**src/rtl/ucie_ctl_rx_pkg.sv**
```systemverilog
// Shared definitions for the UCIe RX link sequencer.
// Holds the link-state encoding, the adapter request codes and the decode
// from state to the level-type datapath controls.
package ucie_ctl_rx_pkg;

  // The numeric values double as the status code seen on o_state_status.
  typedef enum logic [2:0] {
    ST_RESET     = 3'b000,
    ST_ACTIVE    = 3'b001,
    ST_DRAIN     = 3'b010,
    ST_RETRAIN   = 3'b011,
    ST_LINKERROR = 3'b100
  } rx_state_e;

  // Code 2'b11 is reserved and falls through every decode as a no-op.
  localparam logic [1:0] REQ_RESET   = 2'b00;
  localparam logic [1:0] REQ_ACTIVE  = 2'b01;
  localparam logic [1:0] REQ_RETRAIN = 2'b10;

  typedef struct packed {
    logic rx_enable;
    logic drain_enable;
    logic link_error;
  } rx_ctl_t;

  function automatic rx_ctl_t decode_state(input rx_state_e st);
    rx_ctl_t ctl;
    ctl = '0;
    case (st)
      ST_ACTIVE: begin
        ctl.rx_enable    = 1'b1;
        ctl.drain_enable = 1'b1;
      end
      ST_DRAIN:     ctl.drain_enable = 1'b1;
      ST_LINKERROR: ctl.link_error   = 1'b1;
      default:      ctl = '0;
    endcase
    return ctl;
  endfunction

endpackage

```
**src/rtl/ucie_ctl_rx_drain_timer.sv**
```systemverilog
// Saturating cycle counter that bounds the time spent draining the RX buffer.
// Ports:
//   i_clk     clock
//   i_rst     synchronous active-high reset
//   i_clear   forces the count back to zero (held while not draining)
//   i_enable  advances the count by one per cycle until it saturates
//   o_expire  high while the count sits at DRAIN_TIMEOUT-1
module ucie_ctl_rx_drain_timer #(
  parameter int DRAIN_TIMEOUT = 64
) (
  input  logic i_clk,
  input  logic i_rst,
  input  logic i_clear,
  input  logic i_enable,
  output logic o_expire
);

  localparam int CW = (DRAIN_TIMEOUT > 1) ? $clog2(DRAIN_TIMEOUT) : 1;
  localparam logic [CW-1:0] LAST = CW'(DRAIN_TIMEOUT - 1);

  logic [CW-1:0] cnt_q;
  logic [CW-1:0] cnt_d;

  // Holding at LAST keeps o_expire asserted rather than wrapping to zero.
  always_comb begin
    cnt_d = cnt_q;
    if (i_clear) begin
      cnt_d = '0;
    end else if (i_enable && (cnt_q != LAST)) begin
      cnt_d = cnt_q + 1'b1;
    end
  end

  always_ff @(posedge i_clk) begin
    if (i_rst) begin
      cnt_q <= '0;
    end else begin
      cnt_q <= cnt_d;
    end
  end

  assign o_expire = (cnt_q == LAST);

endmodule

```
**src/rtl/ucie_ctl_rx_link_sequencer.sv**
```systemverilog
// UCIe RX link sequencer: walks the RX datapath through RESET, ACTIVE, DRAIN,
// RETRAIN and LINKERROR, gating RDI writes and FDI drain, flushing the buffer
// on teardown and escalating overflow or drain stalls to a sticky error.
//
// state     | meaning
// ----------+-------------------------------------------------------------
// RESET     | link down, writes and drain off, waits for an ACTIVE request
// ACTIVE    | normal traffic, writes and drain on
// DRAIN     | writes off, drain on until empty, then go to latched target
// RETRAIN   | link retraining, datapath idle
// LINKERROR | fatal error, datapath idle, left only by a RESET request
//
// Ports:
//   i_clk, i_rst          clock, synchronous active-high reset
//   i_state_request       adapter request (00 RESET, 01 ACTIVE, 10 RETRAIN)
//   i_overflow_detected   overflow flag from the RX buffer
//   i_buf_count           RX buffer occupancy
//   o_rx_enable           allows RDI writes into the buffer
//   o_fdi_drain_enable    allows buffer reads toward FDI
//   o_buf_flush           one-cycle buffer clear
//   o_state_status        current state code
//   o_link_error          sticky error flag
//   o_drain_timeout       one-cycle pulse when a drain stalls out
import ucie_ctl_rx_pkg::*;

module ucie_ctl_rx_link_sequencer #(
  parameter int BUF_DEPTH     = 32,
  parameter int DRAIN_TIMEOUT = 64
) (
  input  logic                           i_clk,
  input  logic                           i_rst,
  input  logic [1:0]                     i_state_request,
  input  logic                           i_overflow_detected,
  input  logic [$clog2(BUF_DEPTH+1)-1:0] i_buf_count,
  output logic                           o_rx_enable,
  output logic                           o_fdi_drain_enable,
  output logic                           o_buf_flush,
  output logic [2:0]                     o_state_status,
  output logic                           o_link_error,
  output logic                           o_drain_timeout
);

  rx_state_e state_q, state_d;
  rx_state_e target_q, target_d;
  logic      flush_q, flush_d;
  logic      timeout_q, timeout_d;
  logic      drain_expire;
  logic      buf_empty;
  rx_ctl_t   ctl;

  assign buf_empty = (i_buf_count == '0);

  // Timer is held clear outside DRAIN, so it reads zero in the first DRAIN cycle.
  ucie_ctl_rx_drain_timer #(
    .DRAIN_TIMEOUT (DRAIN_TIMEOUT)
  ) u_drain_timer (
    .i_clk    (i_clk),
    .i_rst    (i_rst),
    .i_clear  (state_q != ST_DRAIN),
    .i_enable (state_q == ST_DRAIN),
    .o_expire (drain_expire)
  );

  always_ff @(posedge i_clk) begin
    if (i_rst) begin
      state_q   <= ST_RESET;
      target_q  <= ST_RESET;
      flush_q   <= 1'b0;
      timeout_q <= 1'b0;
    end else begin
      state_q   <= state_d;
      target_q  <= target_d;
      flush_q   <= flush_d;
      timeout_q <= timeout_d;
    end
  end

  always_comb begin
    state_d   = state_q;
    target_d  = target_q;
    timeout_d = 1'b0;
    case (state_q)
      ST_RESET: begin
        if (i_state_request == REQ_ACTIVE) state_d = ST_ACTIVE;
      end
      ST_ACTIVE: begin
        if (i_overflow_detected) begin
          state_d = ST_LINKERROR;
        end else if (i_state_request == REQ_RETRAIN) begin
          state_d  = ST_DRAIN;
          target_d = ST_RETRAIN;
        end else if (i_state_request == REQ_RESET) begin
          state_d  = ST_DRAIN;
          target_d = ST_RESET;
        end
      end
      ST_DRAIN: begin
        // Requests are ignored here; the target latched on entry decides the exit.
        if (i_overflow_detected) begin
          state_d = ST_LINKERROR;
        end else if (buf_empty) begin
          state_d = target_q;
        end else if (drain_expire) begin
          state_d   = ST_LINKERROR;
          timeout_d = 1'b1;
        end
      end
      ST_RETRAIN: begin
        if (i_state_request == REQ_ACTIVE) begin
          state_d = ST_ACTIVE;
        end else if (i_state_request == REQ_RESET) begin
          state_d = ST_RESET;
        end
      end
      ST_LINKERROR: begin
        if (i_state_request == REQ_RESET) state_d = ST_RESET;
      end
      default: state_d = ST_RESET;
    endcase
  end

  always_comb begin
    // Flush fires on any transition into RESET or LINKERROR; leaving i_rst is not a transition.
    flush_d = (state_d != state_q) &&
              ((state_d == ST_RESET) || (state_d == ST_LINKERROR));
    ctl                = decode_state(state_q);
    o_rx_enable        = ctl.rx_enable;
    o_fdi_drain_enable = ctl.drain_enable;
    o_link_error       = ctl.link_error;
    o_state_status     = state_q;
    o_buf_flush        = flush_q;
    o_drain_timeout    = timeout_q;
  end

endmodule

```
**config.mk**
```make
export PLATFORM = asap7
export DESIGN_NAME = ucie_ctl_rx_link_sequencer
export DESIGN_NICKNAME = d
export VERILOG_FILES = /design/src/rtl/ucie_ctl_rx_pkg.sv /design/src/rtl/ucie_ctl_rx_drain_timer.sv /design/src/rtl/ucie_ctl_rx_link_sequencer.sv
export SDC_FILE = /design/constraint.sdc
export NUM_CORES = 1
export LEC_CHECK = 0
export BUFFER_PORTS_ARGS = -buffer_cell BUFx2_ASAP7_75t_R
export CORE_MARGIN = 1
export CORE_UTILIZATION = 50
export CORNER = TC
export DETAILED_ROUTE_END_ITERATION = 8
export HOLD_SLACK_MARGIN = 15.0
export PLACE_DENSITY = 0.76
export SLEW_MARGIN = 20
export SYNTH_ARGS = -nofsm -noshare
export SYNTH_HDL_FRONTEND = slang
export SYNTH_SLANG_ARGS = --single-unit
```
**constraint.sdc**
```tcl
# times in ps, capacitances in fF
create_clock -name i_clk -period 290 [get_ports i_clk]
set_clock_uncertainty 10 [all_clocks]
set_input_delay 29 -clock i_clk [delete_from_list [all_inputs] [get_ports i_clk]]
set_output_delay 29 -clock i_clk [all_outputs]
set_load 0.5 [all_outputs]
```
==> flow_summary.toml, run 1 <==
[floorplan]
die_w_microns = 6.44
num_rows = 16
boundaryPins = 19
die_area_sq_um = 41.5
dieHeight_microns = 6.44
core_area_sq_um = 18.9
floorplan.initialDensity = 0.522

[final_layout]
layout.nets = 118
finalInstanceArea_sq_um = 12.9
fraction_of_layout_cells_with_a_size_suffix_above_1 = 0.472
final_cells = 138
antenna_cells = 0
synthToLayoutAreaGrowth_pct = 30.6
n_fill_cell = 116

[clock_network]
cts_htree_levels = 1
clock_path_buffers = 2
numCtsBuffers = 3
tritoncts = "done"
cts_num_sinks = 12
clkLatencyLatePin_ps = 41
cts.clk_slew.worst_paths_ps = 24
cts_root_buffer = "BUFx2_ASAP7_75t_R"

[logic_synthesis]
post_synth_instance_area_sq_um = 9.87
synth_most_common_cell = "DFFHQNx1_ASAP7_75t_R"
synth_seq_cells = 12
yosys_cell_types = 23
synthDominantAreaCellType = "DFFHQNx1_ASAP7_75t_R"
synth_top_cells_by_area = "DFFHQNx1_ASAP7_75t_R 35%, AND3x1_ASAP7_75t_R 7.1%, NAND2x1_ASAP7_75t_R 5.3%"
postSynthNetCount = 89
synth-async-reset-ratio = 0
synth_cells = 78
seq_area_frac_synth = 0.355
netlist.area_leader.share = 0.355
synth_cell_count_leaders = "12 x DFFHQNx1_ASAP7_75t_R, 8 x AND3x1_ASAP7_75t_R, 6 x NAND2x1_ASAP7_75t_R"
synth.yosys.warnings = 1
syn_area_per_cell_sq_um = 0.127
ys.flop_type = "DFFHQNx1_ASAP7_75t_R"

[global_route]
grt_pass1_vias = 778
grt_first_pass_wirelength_microns = 314
grt_start_max_net_pins = 9
gr-total-overflow = 0
grt_usage = 0.0597

[route]
detailedRoute.firstPassIterationCount = 2
dr_total_vias = 783
antenna_violating_nets_post_route = 0
routedWlPerCell_microns = 1.33
drt-m2-wl_microns = 71
m3WireLength_microns = 84
drcViolationCount = 0
routed_via_density = 5.67
m4_routed_length_microns = 18
detail_route.iter0.violations = 14
postRouteWirelength_microns = 183

[timing]
timing_max_transition_violations_final = 0
achievable-frequency_ghz = 3.90
finalHoldWorstSlack_ps = 19.2
finalWorstPathRequiredPeriod_ps = 257
timing.max_slew.rel_slack = 0.810
rsz0062_at_grt = "no"
timing.final.hold_violations = 0
tightestPinTransition_ps = 60.9
setup-violations-final = 0
setup-tns-final_ps = 0
timing.final.crit_share = 0.885

[placed_design]
post-dp-hpwl_microns = 144
placed_cells_incl_taps = 130
io_buffers = 18
gp_congestion = 0.512
place_area_sq_um = 12.3

[hold_path]
worstHoldStart = "i_overflow_detected"
endpoint_with_the_worst_hold_slack = "o_state_status[1]"
holdCritPathClass = "in2reg"
hold_path_depth = 3

[worst_setup_path]
cp-start-kind = "register"
cp_max_fo = 7
worstReg2RegEnd = "o_state_status[2]"
r2r-start = "u_drain_timer.cnt_q[1]"
critical_path.endpoint_type = "output pin"
timing.setup.critical_path_class = "reg2out"
worst-r2r-cell-count = 5
worstPathRequired_ps = 251
worst_ep_arrival_time_ps = 218
regToRegSetupSlack_ps = 36

[pwr]
p_per_area_nw_per_um2 = 7610
static-leakage-power_nw = 11.7
power.total_mw = 0.0981
vdd.ir_drop.worst_uv = 2580

[outcome]
outcome = "completed"

[flow_run]
drv_cap = 0
-- worst max path at each step --
stage                                 startpoint            endpoint  slack (ps)
after global routing           o_state_status[0]  o_fdi_drain_enable          23
after global placement    u_drain_timer.cnt_q[1]   o_state_status[2]          39
after floorplan           u_drain_timer.cnt_q[0]   o_state_status[2]          40
final                          o_state_status[0]  o_fdi_drain_enable          33
after CTS                      o_state_status[0]  o_fdi_drain_enable          34
after detailed placement  u_drain_timer.cnt_q[1]   o_state_status[2]          34
-- cell families (layout without fill, tap and decap cells) --
kind of cell,count (synthesis),after routing,share of synthesized area
simple gates,37,37,0.374
compound gates,18,18,0.205
flops,12,12,0.355
buf+inv,11,39,0.0665
-- cell type report --
type / count / area [sq um] / area share
flip-flops and latches: 12 / 3.50 / 0.271
multi-input cells: 55 / 5.72 / 0.443
well taps: 32 / 0.933 / 0.0724
repair buffers: 25 / 1.87 / 0.145
inverters: 10 / 0.539 / 0.0419
clock buffers: 4 / 0.335 / 0.0260
-- metal layers --
| metal | track usage | vias up | share of wire |
|---|---|---|---|
| M3 | 0.113 | 40 | 0.46 |
| M1 | - | 334 | - |
| M5 | 0.0300 | 0 | 0.044 |
| M2 | 0.121 | 401 | 0.39 |
| M7 | 0 | - | 0 |
| M4 | 0.0293 | 8 | 0.098 |
| M6 | 0 | 0 | 0 |
-- power by group --
| group | switching, mW | leakage [nW] | internal (mW) | total [mW] |
|---|---|---|---|---|
| sequential | 0.000842 | 2.63 | 0.0497 | 0.0505 |
| combinational | 0.00661 | 8.74 | 0.00720 | 0.0138 |
| clock | 0.0169 | 0.341 | 0.0169 | 0.0338 |
| total | 0.0243 | 11.7 | 0.0738 | 0.0981 |
-- repair_timing --
item	CTS	global route
gates resized for setup	0	0
endpoints found under the hold margin	6	0
setup buffers	0	0
hold buffers	4	0
-- flip-flops by register name, indices dropped and copies added (netlist names) --
name / count
o_state_status: 3
o_buf_flush: 1
o_drain_timeout: 1
target_q: 1
u_drain_timer.cnt_q: 6
-- metrics by stage --
| stage | util | setup slack [ps] |
|---|---|---|
| 3_3_place_gp | 0.649 | 38.6 |
| 4_1_cts | 0.682 | 34.0 |
| 2_1_floorplan | - | 40.1 |
| 5_1_grt | 0.682 | 23.4 |
| 6_report | 0.682 | 33.3 |
| 3_5_place_dp | 0.649 | 33.6 |
-- placed cells by master, fill, tap and decap left out, drive strengths merged, types with 3 or more instances in the layout --
cell type  netlist  routed
NOR2             4       4
AO21             3       3
OA21             5       5
OR4              6       6
BUF              1      29
DFFHQN          12      12
INV             10      10
OR3              7       7
NAND2            6       6
OA211            4       4
AND3             8       8
OAI21            3       3
-- critical path, cell delays in order (launching register included) --
cell	delay [ps]
DFFHQNx1_ASAP7_75t_R	77
INVx2_ASAP7_75t_R	19
OR3x2_ASAP7_75t_R	46
NAND2x1_ASAP7_75t_R	14
BUFx2_ASAP7_75t_R	19
Power figures use the tool's default switching activity.
==> run 2: changes to the inputs <==
--- a/config.mk
+++ b/config.mk
@@ -13,3 +13,3 @@
 export HOLD_SLACK_MARGIN = 15.0
-export PLACE_DENSITY = 0.76
+export PLACE_DENSITY = 0.75
 export SLEW_MARGIN = 20
@@ -17,2 +17,4 @@
 export SYNTH_HDL_FRONTEND = slang
+export SYNTH_HIERARCHICAL = 1
+export SYNTH_MINIMUM_KEEP_SIZE = 0
 export SYNTH_SLANG_ARGS = --single-unit
==> constraint.sdc (replaced) <==
# times in ps, capacitances in fF
create_clock -name i_clk -period 290 [get_ports i_clk]
set_clock_uncertainty 10 [all_clocks]
set_input_delay 14.5 -clock i_clk [delete_from_list [all_inputs] [get_ports i_clk]]
set_output_delay 14.5 -clock i_clk [all_outputs]
set_load 0.5 [all_outputs]
==> run 2 against run 1 <==
Effect of this change:
- die area up 12%
- sequential share of layout area down 2.4 points
- count of clock-buffer cells in the layout unchanged
- first-iteration DRC count up 57%
- critical endpoint is now o_buf_flush
- largest cell class unchanged
==> flow_summary.toml, run 2 <==
[route]
detail_route.iter0.violations = 22
antenna_violating_nets_post_route = 0
detailedRoute.firstPassIterationCount = 3
dr_total_vias = 880
postRouteWirelength_microns = 214
routedWlPerCell_microns = 1.40
drcViolationCount = 0
routed_via_density = 5.75

[final_layout]
synthToLayoutAreaGrowth_pct = 22.3
multi_input_comb_area_sq_um = 6.60
largest_register_ffs = 6
final_common_cell = "BUFx2_ASAP7_75t_R"
layout.nets = 131
n_fill_cell = 121
antenna_cells = 0
ff_latch_area_sq_um = 3.50
largest_register = "u_drain_timer/cnt_q"
final_core_utilization = 0.649
commonest_non_fill_non_tap_cells_in_the_layout = "26 x BUFx2_ASAP7_75t_R, 12 x INVx1_ASAP7_75t_R, 12 x DFFHQNx1_ASAP7_75t_R"
fraction_of_layout_cells_with_a_size_suffix_above_1 = 0.462

[global_route]
grt_start_max_net_pins = 11
grt_usage = 0.0656
grt_pass1_vias = 828
grt_first_pass_wirelength_microns = 363
gr-total-overflow = 0

[logic_synthesis]
post_synth_instance_area_sq_um = 11.6
synth_top_cells_by_area = "DFFHQNx1_ASAP7_75t_R 30%, OA211x2_ASAP7_75t_R 5.0%, BUFx12f_ASAP7_75t_R 4.5%"
syn_area_per_cell_sq_um = 0.124
yosys_cell_types = 28
postSynthNetCount = 104
synth_cells = 93
synth-async-reset-ratio = 0
synth.yosys.warnings = 33
netlist.area_leader.share = 0.302
synth_cell_count_leaders = "12 x DFFHQNx1_ASAP7_75t_R, 12 x INVx1_ASAP7_75t_R, 6 x NAND2x1_ASAP7_75t_R, 6 x NOR2x1_ASAP7_75t_R, 6 x OR3x1_ASAP7_75t_R"
synthDominantAreaCellType = "DFFHQNx1_ASAP7_75t_R"
synth_seq_cells = 12
seq_area_frac_synth = 0.302
ys.flop_type = "DFFHQNx1_ASAP7_75t_R"

[worst_setup_path]
worstReg2RegEnd = "o_buf_flush"
worstPathCellList = "NOR2x1, AND4x1, NOR2x1, OAI21x1, AO21x1, AND4x1"
timing.critical_path.max_delay_family = "simple AND/OR/NAND/NOR gates"
regToRegSetupSlack_ps = 32
worstPathRequired_ps = 309
cp_max_fo = 5
worst-r2r-cell-count = 6
cp-start-kind = "register"
critical-path-max-stage-delay_ps = 69
timing.setup.critical_path_class = "reg2reg"
worst_path_max_delay_cell = "DFFHQNx1_ASAP7_75t_R"
critPathBufInv = 0
r2r-start = "u_drain_timer/cnt_q[0]"
worst_ep_arrival_time_ps = 277
critical_path.endpoint_type = "register"

[clock_network]
cts_num_sinks = 12
tritoncts = "done"
numCtsBuffers = 3
cts_resized = 0
clkLatencyLatePin_ps = 42
clock_path_buffers = 2
cts_htree_levels = 1
cts.clk_slew.worst_paths_ps = 24
holdBufCountCts = 5
cts_root_buffer = "BUFx2_ASAP7_75t_R"
post_cts.repair.setup_buffers = 0

[floorplan]
boundaryPins = 19
die_w_microns = 6.81
floorplan.initialDensity = 0.531
dieHeight_microns = 6.81
die_area_sq_um = 46.4
num_rows = 17
core_area_sq_um = 21.8

[timing]
timing.final.hold_violations = 0
rsz0062_at_grt = "no"
setup-violations-final = 0
setup-tns-final_ps = 0
achievable-frequency_ghz = 3.88
finalWorstPathRequiredPeriod_ps = 258
tightestPinTransition_ps = 60.6
timing_max_transition_violations_final = 0
timing.max_slew.rel_slack = 0.811
timing.final.crit_share = 0.889
finalHoldWorstSlack_ps = 16.7

[hold_path]
hold_path_depth = 3
holdCritPathClass = "in2reg"
worstHoldStart = "i_overflow_detected"
endpoint_with_the_worst_hold_slack = "o_state_status[2]"

[pwr]
p_per_area_nw_per_um2 = 6970
static-leakage-power_nw = 13.1
vdd.ir_drop.worst_uv = 4690
power.total_mw = 0.0986

[outcome]
outcome = "completed"

[flow_run]
drv_cap = 0

[placed_design]
gp_congestion = 0.480
post-dp-hpwl_microns = 161
io_buffers = 18
-- run 2: layout make-up --
| type | count | share of cell area |
|---|---|---|
| multi-input cells | 62 | 0.467 |
| well taps | 34 | 0.0700 |
| inverters | 15 | 0.0556 |
| flip-flops and latches | 12 | 0.247 |
| repair buffers | 26 | 0.137 |
| clock buffers | 4 | 0.0237 |
-- run 2: logic make-up (layout without fill, tap and decap cells) --
logic type | after synthesis | count (layout) | share of synthesized area
buffers and inverters | 19 | 45 | 0.127
DFF | 12 | 12 | 0.302
AOI/OAI and AO/OA | 21 | 21 | 0.222
and+or+nand+nor | 41 | 41 | 0.349
-- run 2: metal layers --
metal / up-vias / routed length (microns) / part of all wire / track usage
M7: - / 0 / 0 / 0
M3: 41 / 97 / 0.45 / 0.119
M4: 9 / 18 / 0.084 / 0.0276
M5: 0 / 11 / 0.051 / 0.0390
M2: 454 / 87 / 0.41 / 0.138
M6: 0 / 0 / 0 / 0
M1: 376 / - / - / -
-- run 2: worst min-delay path: stages --
cell and delay [ps]:
BUFx2_ASAP7_75t_R 22, AND2x2_ASAP7_75t_R 24, OA31x2_ASAP7_75t_R 23
-- run 2: worst max-delay path by stage --
stage                     cells after the start  slack, ps              startpoint                endpoint
after CTS                                     6         32  u_drain_timer/cnt_q[0]             o_buf_flush
after floorplan                               7         39       o_state_status[1]  u_drain_timer/cnt_q[4]
after global placement                        6         35  u_drain_timer/cnt_q[0]             o_buf_flush
after global routing                          6         24  u_drain_timer/cnt_q[0]             o_buf_flush
after detailed placement                      6         33  u_drain_timer/cnt_q[0]             o_buf_flush
final                                         6         32  u_drain_timer/cnt_q[0]             o_buf_flush
-- run 2: where the power goes --
group / internal (mW) / switching (mW)
Sequential: 0.0497 / 0.000514
Combinational: 0.00765 / 0.00706
Clock: 0.0169 / 0.0168
Total: 0.0742 / 0.0244
-- run 2: through the flow --
step           cell area, sq um  worst slack, ps  cells
6_report                   14.2             32.1    153
3_3_place_gp               13.5             34.6    144
5_1_grt                    14.2             24.3    153
2_1_floorplan              11.6             39.0     93
4_1_cts                    14.2             32.2    153
3_5_place_dp               13.5             32.7    144
==> run 3: changes to the inputs <==
MAX_ROUTING_LAYER = M5   (was unset)
==> run 3 against run 2 <==
Effect of this change:
- global-route usage grew 1.4 points
- register-to-register slack is essentially flat
- final area is the same
==> flow_summary.toml, run 3 (synthesized netlist as in run 2, its figures left out) <==
[pwr]
power.total_mw = 0.0984
vdd.ir_drop.worst_uv = 4480
p_per_area_nw_per_um2 = 6950
static-leakage-power_nw = 13.1

[timing]
finalWorstSetupSlack_ps = 32.9
setup-violations-final = 0
finalWorstPathRequiredPeriod_ps = 257
timing.final.crit_share = 0.886
setup-tns-final_ps = 0
timing_max_transition_violations_final = 0
timing.max_slew.rel_slack = 0.815
rsz0062_at_grt = "no"
achievable-frequency_ghz = 3.89
tightestPinTransition_ps = 59.1
timing.final.hold_violations = 0

[worst_setup_path]
r2r-start = "u_drain_timer/cnt_q[0]"
worst_setup_path_startpoint = "u_drain_timer/cnt_q[0]"
timing.setup.critical_path_class = "reg2reg"
critical_path.endpoint_type = "register"
worstPathRequired_ps = 309
worst-r2r-cell-count = 6
worst_ep_arrival_time_ps = 276
crit_path_end = "o_buf_flush"
worstReg2RegEnd = "o_buf_flush"
cp-start-kind = "register"
regToRegSetupSlack_ps = 33
cp_max_fo = 5

[clock_network]
post_cts.repair.setup_buffers = 0
cts_root_buffer = "BUFx2_ASAP7_75t_R"
cts.clk_slew.worst_paths_ps = 24
cts_htree_levels = 1
clock_path_buffers = 2
cts_num_sinks = 12
cts_resized = 0
clkLatencyLatePin_ps = 41
numCtsBuffers = 3
tritoncts = "done"

[route]
drcViolationCount = 0
antenna_violating_nets_post_route = 0
detailedRoute.firstPassIterationCount = 2
routed_via_density = 5.88
detail_route.iter0.violations = 30
postRouteWirelength_microns = 210
routedWlPerCell_microns = 1.37
dr_total_vias = 899

[final_layout]
multi_input_comb_area_sq_um = 6.60
synthToLayoutAreaGrowth_pct = 22.3
final_cells = 153
final_common_cell = "BUFx2_ASAP7_75t_R"
fraction_of_layout_cells_with_a_size_suffix_above_1 = 0.462
n_fill_cell = 115
antenna_cells = 0
largest_register = "u_drain_timer/cnt_q"
layout.nets = 131
commonest_non_fill_non_tap_cells_in_the_layout = "26 x BUFx2_ASAP7_75t_R, 12 x INVx1_ASAP7_75t_R, 12 x DFFHQNx1_ASAP7_75t_R"
ff_latch_area_sq_um = 3.50
largest_register_ffs = 6

[floorplan]
die_w_microns = 6.81
boundaryPins = 19
dieHeight_microns = 6.81
floorplan.initialDensity = 0.531
core_area_sq_um = 21.8
num_rows = 17
die_area_sq_um = 46.4

[placed_design]
gp_congestion = 0.517
io_buffers = 18
worst_slack_placed_ps = 33.4
post-dp-hpwl_microns = 161
placed_cells_incl_taps = 144

[outcome]
outcome = "completed"

[hold_path]
holdCritPathClass = "in2reg"

[global_route]
grt_pass1_vias = 831
grt_first_pass_wirelength_microns = 349
gr-total-overflow = 0
grt_start_max_net_pins = 11
grt_usage = 0.0792

[flow_run]
drv_cap = 0
==> run 3: cell counts in the layout (fill, tap and decap cells not counted) <==
Identical to the previous run, type by type.
==> run 3: how the worst min path moves through the flow <==
| stage | depth (start not counted) | from | slack (ps) | end |
|---|---|---|---|---|
| global placement | 2 | i_rst | 26 | o_state_status[0] |
| finish | 3 | i_overflow_detected | 16 | o_state_status[2] |
| floorplan | 1 | i_rst | -0.8 | o_state_status[0] |
| global route | 3 | i_overflow_detected | 16 | o_state_status[2] |
| detailed placement | 2 | i_rst | 27 | o_state_status[0] |
| CTS | 3 | i_overflow_detected | 16 | o_state_status[2] |
==> run 3: cell type report <==
type | count | area share
clock buffers | 4 | 0.0237
flip-flops and latches | 12 | 0.247
repair buffers | 26 | 0.137
well taps | 34 | 0.0700
inverters | 15 | 0.0556
multi-input cells | 62 | 0.467
==> run 3: critical path: stages (launching register included) <==
cell and delay [ps]:
DFFHQNx1_ASAP7_75t_R 68, NOR2x1_ASAP7_75t_R 28, AND4x1_ASAP7_75t_R 49, NOR2x1_ASAP7_75t_R 20, OAI21x1_ASAP7_75t_R 10, AO21x1_ASAP7_75t_R 27, AND4x1_ASAP7_75t_R 31
==> run 3: routing by layer <==
metal / GRT usage / routed length (microns) / vias to the layer above / share of wire
M1: - / - / 376 / -
M2: 0.138 / 86 / 466 / 0.41
M3: 0.114 / 97 / 50 / 0.46
M4: 0.0257 / 19 / 7 / 0.090
M5: 0.0205 / 7 / 0 / 0.033
M6: - / 0 / 0 / 0
M7: - / 0 / - / 0
==> run 3: stage by stage <==
step / hold slack, ps / util / area [sq um]
final: 15.9 / 0.649 / 14.2
after detailed placement: 26.6 / 0.617 / 13.5
after global placement: 26.2 / 0.617 / 13.5
after CTS: 15.8 / 0.649 / 14.2
after global routing: 15.8 / 0.649 / 14.2
after floorplan: -0.791 / - / 11.6
==> run 3: where the power goes <==
part	internal (mW)	switching, mW
sequential	0.0497	0.000515
clock	0.0169	0.0166
combinational	0.00765	0.00705
==> run 3: timing repair <==
action                                  CTS  global route
hold endpoints to repair                  7             0
endpoints found under the setup margin    0             0
hold buffers                              5             0
